==> src/rtl/uart_beep_pkg.sv <==
// Shared definitions for the multi-channel beep sequencer:
// FSM state encodings, a ceil-log2 helper and default timing constants.
package uart_beep_pkg;

   typedef enum logic [1:0] {
      ST_IDLE = 2'd0,
      ST_ON   = 2'd1,
      ST_GAP  = 2'd2,
      ST_HOLD = 2'd3
   } beep_state_e;

   localparam int unsigned DEF_NUM_CH         = 4;
   localparam int unsigned DEF_CNT_W          = 27;
   localparam int unsigned DEF_ON_CYCLES      = 5000000;
   localparam int unsigned DEF_OFF_CYCLES     = 2500000;
   localparam int unsigned DEF_HOLDOFF_CYCLES = 10000000;
   localparam int unsigned DEF_TONE_DIV       = 12500;

   // Smallest r with 2**r >= value (0 for value <= 1).
   function automatic int unsigned clog2(input int unsigned value);
      int unsigned r;
      r = 0;
      if (value > 1) begin
         for (int unsigned v = value - 1; v > 0; v = v >> 1) begin
            r = r + 1;
         end
      end
      return r;
   endfunction

endpackage

==> src/rtl/uart_edge_det.sv <==
// One event channel: 3-flop synchroniser for an asynchronous level and a
// single-cycle rise strobe taken from the two settled stages.
module uart_edge_det (
   input  logic sys_clk,
   input  logic sys_rst,
   input  logic evt_in,
   output logic rise
);

   logic s0;
   logic s1;
   logic s2;

   // Synchroniser chain, cleared by reset.
   always_ff @(posedge sys_clk) begin
      if (sys_rst) begin
         s0 <= 1'b0;
         s1 <= 1'b0;
         s2 <= 1'b0;
      end else begin
         s0 <= evt_in;
         s1 <= s0;
         s2 <= s1;
      end
   end

   assign rise = s1 & ~s2;

endmodule

==> src/rtl/uart_beep_seq.sv <==
// Multi-channel audible event indicator. Each channel's rising edge queues a
// one-deep request; requests are served lowest index first and channel i
// sounds as i+1 bursts, followed by an optional holdoff.
// Optional feature: define UART_BEEP_TONE_EN to drive beep_out with a square
// wave (passive buzzer) instead of the plain burst gate.
module uart_beep_seq
   import uart_beep_pkg::*;
#(
   parameter int unsigned NUM_CH         = DEF_NUM_CH,
   parameter int unsigned CNT_W          = DEF_CNT_W,
   parameter int unsigned ON_CYCLES      = DEF_ON_CYCLES,
   parameter int unsigned OFF_CYCLES     = DEF_OFF_CYCLES,
   parameter int unsigned HOLDOFF_CYCLES = DEF_HOLDOFF_CYCLES,
   parameter int unsigned TONE_DIV       = DEF_TONE_DIV
) (
   input  logic              sys_clk,
   input  logic              sys_rst,
   input  logic [NUM_CH-1:0] evt_in,
   output logic              beep_en,
   output logic              beep_out,
   output logic              busy,
   output logic [2:0]        active_ch,
   output logic [NUM_CH-1:0] pend
);

   localparam int unsigned BW = clog2(NUM_CH + 1);
   localparam longint unsigned CNT_LIM = 64'd1 << CNT_W;
   localparam logic [CNT_W-1:0] ON_LAST   = CNT_W'(ON_CYCLES - 1);
   localparam logic [CNT_W-1:0] OFF_LAST  = CNT_W'(OFF_CYCLES - 1);
   localparam logic [CNT_W-1:0] HOLD_LAST =
      CNT_W'((HOLDOFF_CYCLES == 0) ? 0 : HOLDOFF_CYCLES - 1);

   if (NUM_CH < 1 || NUM_CH > 8) begin : g_chk_ch
      $error("uart_beep_seq: NUM_CH must be 1..8");
   end
   if (ON_CYCLES < 1 || OFF_CYCLES < 1 || TONE_DIV < 1) begin : g_chk_min
      $error("uart_beep_seq: ON_CYCLES, OFF_CYCLES and TONE_DIV must be >= 1");
   end
   if (64'(ON_CYCLES) >= CNT_LIM || 64'(OFF_CYCLES) >= CNT_LIM ||
       64'(HOLDOFF_CYCLES) >= CNT_LIM || 64'(TONE_DIV) >= CNT_LIM) begin : g_chk_w
      $error("uart_beep_seq: timing parameters must fit in CNT_W bits");
   end

   logic [NUM_CH-1:0] rise;
   logic [NUM_CH-1:0] pend_n;
   logic [NUM_CH-1:0] grant_mask;
   logic [2:0]        grant_idx;
   logic              any_pend;
   logic              grant;

   beep_state_e       state;
   beep_state_e       state_n;
   logic [CNT_W-1:0]  cnt;
   logic [CNT_W-1:0]  cnt_n;
   logic [BW-1:0]     beeps_left;
   logic [BW-1:0]     beeps_n;
   logic [2:0]        ach_n;

   for (genvar g = 0; g < NUM_CH; g++) begin : g_det
      uart_edge_det u_det (
         .sys_clk (sys_clk),
         .sys_rst (sys_rst),
         .evt_in  (evt_in[g]),
         .rise    (rise[g])
      );
   end

   // Fixed-priority pick of the lowest pending channel.
   always_comb begin
      grant_mask = '0;
      grant_idx  = '0;
      any_pend   = 1'b0;
      for (int unsigned i = 0; i < NUM_CH; i++) begin
         if (pend[i] && !any_pend) begin
            any_pend      = 1'b1;
            grant_mask[i] = 1'b1;
            grant_idx     = 3'(i);
         end
      end
   end

   // Next-state, counter, burst count and request-queue logic.
   always_comb begin
      state_n = state;
      cnt_n   = cnt;
      beeps_n = beeps_left;
      ach_n   = active_ch;
      grant   = 1'b0;
      unique case (state)
         ST_IDLE: begin
            if (any_pend) begin
               grant   = 1'b1;
               ach_n   = grant_idx;
               beeps_n = BW'(grant_idx) + BW'(1);
               cnt_n   = '0;
               state_n = ST_ON;
            end
         end
         ST_ON: begin
            if (cnt == ON_LAST) begin
               cnt_n = '0;
               if (beeps_left > BW'(1)) begin
                  beeps_n = beeps_left - BW'(1);
                  state_n = ST_GAP;
               end else if (HOLDOFF_CYCLES == 0) begin
                  ach_n   = '0;
                  state_n = ST_IDLE;
               end else begin
                  state_n = ST_HOLD;
               end
            end else begin
               cnt_n = cnt + CNT_W'(1);
            end
         end
         ST_GAP: begin
            if (cnt == OFF_LAST) begin
               cnt_n   = '0;
               state_n = ST_ON;
            end else begin
               cnt_n = cnt + CNT_W'(1);
            end
         end
         ST_HOLD: begin
            if (cnt == HOLD_LAST) begin
               cnt_n   = '0;
               ach_n   = '0;
               state_n = ST_IDLE;
            end else begin
               cnt_n = cnt + CNT_W'(1);
            end
         end
         default: state_n = ST_IDLE;
      endcase
      // A rise on the same edge as the grant wins, so that channel replays.
      pend_n = (grant ? (pend & ~grant_mask) : pend) | rise;
   end

   // FSM state register.
   always_ff @(posedge sys_clk) begin
      if (sys_rst) begin
         state <= ST_IDLE;
      end else begin
         state <= state_n;
      end
   end

   // Datapath registers; beep_en/busy are decoded from the next state so they
   // line up with the state register rather than lagging it by a cycle.
   always_ff @(posedge sys_clk) begin
      if (sys_rst) begin
         cnt        <= '0;
         beeps_left <= '0;
         active_ch  <= '0;
         pend       <= '0;
         beep_en    <= 1'b0;
         busy       <= 1'b0;
      end else begin
         cnt        <= cnt_n;
         beeps_left <= beeps_n;
         active_ch  <= ach_n;
         pend       <= pend_n;
         beep_en    <= (state_n == ST_ON);
         busy       <= (state_n != ST_IDLE);
      end
   end

`ifdef UART_BEEP_TONE_EN
   localparam logic [CNT_W-1:0] TONE_LAST = CNT_W'(TONE_DIV - 1);

   logic [CNT_W-1:0] tone_cnt;
   logic             tone_q;

   // Tone divider: restarts at 0 on each burst entry, held at 0 outside ON.
   always_ff @(posedge sys_clk) begin
      if (sys_rst || state_n != ST_ON || state != ST_ON) begin
         tone_cnt <= '0;
         tone_q   <= 1'b0;
      end else if (tone_cnt == TONE_LAST) begin
         tone_cnt <= '0;
         tone_q   <= ~tone_q;
      end else begin
         tone_cnt <= tone_cnt + CNT_W'(1);
      end
   end

   assign beep_out = tone_q;
`else
   assign beep_out = beep_en;
`endif

endmodule

==> config.mk <==
export PLATFORM = ihp-sg13g2
export DESIGN_NAME = uart_beep_seq
export DESIGN_NICKNAME = d
export VERILOG_FILES = /design/src/rtl/uart_beep_pkg.sv /design/src/rtl/uart_edge_det.sv /design/src/rtl/uart_beep_seq.sv
export SDC_FILE = /design/constraint.sdc
export NUM_CORES = 1
export LEC_CHECK = 0
export ABC_AREA = 1
export BUFFER_PORTS_ARGS = -buffer_cell sg13g2_buf_2
export CAP_MARGIN = 20
export CORE_UTILIZATION = 40
export DETAILED_ROUTE_END_ITERATION = 6
export GPL_ROUTABILITY_DRIVEN = 1
export SLEW_MARGIN = 10
export SYNTH_ARGS = -nofsm -noshare
export SYNTH_HDL_FRONTEND = slang
export SYNTH_SLANG_ARGS = --single-unit
==> constraint.sdc <==
create_clock -name sys_clk -period 2.04 [get_ports sys_clk]
set_input_delay 0.204 -clock sys_clk [delete_from_list [all_inputs] [get_ports sys_clk]]
set_output_delay 0.204 -clock sys_clk [all_outputs]
set_load 0.05 [all_outputs]
==> results.md <==
- Power density over cell area: around 360 nW/um2
- Post-CTS Resized: 0
- Diodes inserted: 0
- Sequence of cells on the critical path: nand2_2 -> nor3_2 -> nand4_1 -> nor2_2 -> nand2_2 -> nor2_2 -> nand3_1 -> nor2_2 -> nand2_2 -> nand2_1 -> nor2b_1
- Post-layout min period: around 1700 ps
- Largest net degree at the start of global routing: 9
- Global-route wire length before repair: 14300 um
- Cell type with the highest aggregate area in the netlist: sg13g2_dfrbpq_1
- Fin crit share: 0.849
- Critical R2R Launch: cnt[0]
- Leakage power of the design: about 420 nW
- Smallest setup slack after layout: 307 ps
- First DRT Iteration DRCs: 144
- Die Wd: roughly 150 um
- Unrepaired setup endpoints after global routing: no
- Number of hold violations in the final report: 0
- Final core utilization: 0.465
- Worst hold start: evt_in[0]
- Number of setup violations in the final report: 0
- Clock root buffer master: sg13g2_buf_4
- Latest clock arrival within the worst-skew pair: about 230 ps
- Area growth from synthesis to layout: 13.6%
- DR vias/cell: 5.58
- Clock skew: 5.61 ps
- Hold slack: 119 ps
- Sum of overflow across all layers after global routing: 0
- Distinct cells, synth: 24
- DRT Pass-1 Iters: 4
- Slack of the worst reg-to-reg path: 310 ps
- Initial antenna violation count: 0
- Chip height: 147 um
- HPWL after DPL: a little under 7000 um
- Worst min-delay path endpoint: g_det[0].u_det.s0
- Capturing element type of the critical path: flop
- Worst IR drop on VDD: 3.86 mV
- I/O pin total: 16
- Number of buffers on the longest clock path: 2
- Mean instance size in the synthesized netlist: approximately 14 um2
- Count of unresolved DRC violations after routing: 0
- Yosys warnings: 1
- Area fraction of the dominant cell type after synthesis: 0.509
- Clk pin slew, worst setup/hold paths: 50 ps
- Worst Path Class, Setup: reg2reg
- Total number of placement rows: 29
- Tapcell Cnt: 0
- Clock buffer count from CTS: 9
- Cell type of the slowest stage on the worst timing path: sg13g2_nand4_1
- IO buf count: 14
- Buffering stage count on the worst path with inverters included: 0
- Mapped Area: about 5000 um2
- Total negative slack for setup checks: 0 ps
- Tightest slew margin relative to the limit: 0.865
- Fill cell instance count of the final layout: 770
- Worst Tran Pin Value: 338 ps
- CTS sink count: 52
- Critical path's top delay family: simple AND/OR/NAND/NOR gates
- Main area contributors after synthesis: sg13g2_dfrbpq_1 (51%), sg13g2_nor2_1 (7.0%), sg13g2_inv_1 (6.5%), sg13g2_nand2_1 (6.4%), sg13g2_a21oi_1 (4.7%)
- Placer Congestion: 0.453
- Hold buffers post-CTS: 0
- Synth Register Bits: between 50 and 60
- Total design power: between 2 and 2.5 mW
- Classification of the worst-slack hold path: in2reg
- Total length of routed wires: between 8000 and 9000 um
- Largest fanout on the critical path: 6
- Depth of the worst hold-timing path: 2
- Portion of the post-synthesis area used by sequential elements: 0.509
- Proportion of layout cells with a drive suffix above 1: 0.0708
- Initial Util: 0.410
- Max-fanout violation count: 0
- Antenna-violating nets left: 0
- Type of origin of the critical path: flop
- Wire length per cell: 19.7 um
- TritonCTS clock tree: done
- Htree depth: 3
- Worst R2R Path Depth: 11
- Maximum capacitance violations: 0
- GRT Overall Usage: 0.0579
- WP data arrival: 1840 ps
- Core area: 12200 um2
- Count of buffers added by post-CTS timing repair for setup: 0
- Total non-filler cell area in the finished layout: 5680 um2
- Final std cells w/o fill: 438
- Count of nets after finishing: 442
- Vias after detailed routing: 2443
- Outcome: finished, final reports clean
- Setup Slack @ Placement: 338 ps
- Max Slew Vio Count: 0
- Number of cells in the design after placement: 425
- Placed cell area: 5530 um2
- Highest Clock Rate: between 500 and 600 MHz
- Vias in the first global route: 2361
- Floorplan die area: between 20000 and 25000 um2
- Worst endpoint required time: between 2000 and 2500 ps
- Critical R2R Capture: cnt[25]
- Number of instances in the synthesized netlist: 356
- CP peak stage delay: 270 ps
cell type report:
| cell class | instances | area, um2 | share of cell area |
|---|---|---|---|
| multi-input combinational | 235 | 2060 | 0.363 |
| clock inverter | 4 | 21.8 | 0.00383 |
| sequential | 52 | 2550 | 0.449 |
| tie | 53 | 385 | 0.0677 |
| clock buffer | 9 | 131 | 0.0230 |
| timing repair buffer | 25 | 207 | 0.0364 |
| inverter | 60 | 327 | 0.0575 |
layout by cell type, fill, tap and decap left out, types with 7 or more instances in the layout:
cell type / synthesis / routed
sg13g2_a21oi_1: 26 / 26
sg13g2_buf_1: 7 / 11
sg13g2_buf_2: 0 / 14
sg13g2_buf_4: 0 / 9
sg13g2_dfrbpq_1: 52 / 52
sg13g2_inv_1: 60 / 64
sg13g2_nand2_1: 44 / 44
sg13g2_nand3_1: 12 / 12
sg13g2_nand4_1: 7 / 7
sg13g2_nor2_1: 48 / 48
sg13g2_nor2b_1: 19 / 19
sg13g2_nor3_1: 23 / 23
sg13g2_nor4_1: 10 / 10
sg13g2_o21ai_1: 20 / 20
sg13g2_tiehi: 1 / 52
metal layers:
metal   vias up  wire (um)  GRT usage
Metal2     1073       4470      0.147
Metal4        0        333   0.000858
Metal1     1300          -          -
Metal5        -          0          0
Metal3       70       3840     0.0904
worst max path at each step:
stage            start       to  slack, ps  cells after the start
3_3_place_gp    cnt[0]  cnt[25]        460                     11
2_1_floorplan  pend[0]  cnt[26]        610                     10
4_1_cts         cnt[0]  cnt[25]        320                     11
3_5_place_dp    cnt[0]  cnt[25]        340                     11
5_1_grt         cnt[0]  cnt[25]         70                     11
6_report        cnt[0]  cnt[25]        310                     11
where the power goes:
part / internal, mW / total [mW] / switching (mW)
registers: 1.42 / 1.44 / 0.0154
clock network: 0.169 / 0.391 / 0.222
logic: 0.0621 / 0.228 / 0.166
total: 1.65 / 2.06 / 0.403
cell usage after synthesis, drive strengths merged:
| cell | number |
|---|---|
| nand2 | 47 |
| buf | 7 |
| nor2b | 19 |
| a21o | 2 |
| a221oi | 1 |
| a22oi | 5 |
| dfrbpq | 52 |
| and2 | 1 |
| a21oi | 26 |
| nand3b | 2 |
| nand3 | 12 |
| nor3 | 25 |
| inv | 60 |
| nor2 | 51 |
| o21ai | 20 |
| tiehi | 1 |
| nand4 | 7 |
| tielo | 1 |
| xnor2 | 2 |
| nor4 | 10 |
| nand2b | 5 |
worst reg2reg max path, stage delays in order (launching register included):
cell             delay, ps
sg13g2_dfrbpq_1        230
sg13g2_nand2_2         100
sg13g2_nor3_2          130
sg13g2_nand4_1         270
sg13g2_nor2_2          150
sg13g2_nand2_2          80
sg13g2_nor2_2           80
sg13g2_nand3_1         240
sg13g2_nor2_2          140
sg13g2_nand2_2          70
sg13g2_nand2_1          40
sg13g2_nor2b_1         100
state kept, by name, indices dropped and copies added, names as in the netlist:
signal          flops
active_ch           2
beep_en             1
beeps_left          3
busy                1
cnt                27
g_det.u_det.s0      4
g_det.u_det.s1      4
g_det.u_det.s2      4
pend                4
state               2
kinds of logic (layout without fill, tap and decap cells):
logic type / count (synthesis) / after routing / share of synthesized area
AOI/OAI and AO/OA: 54 / 54 / 0.102
xor gates and xnor gates: 2 / 2 / 0.00581
buffers and inverters: 67 / 98 / 0.0755
DFF: 52 / 52 / 0.509
other: 2 / 53 / 0.00290
and+or+nand+nor: 179 / 179 / 0.304
(Power assumes the default switching activity.)
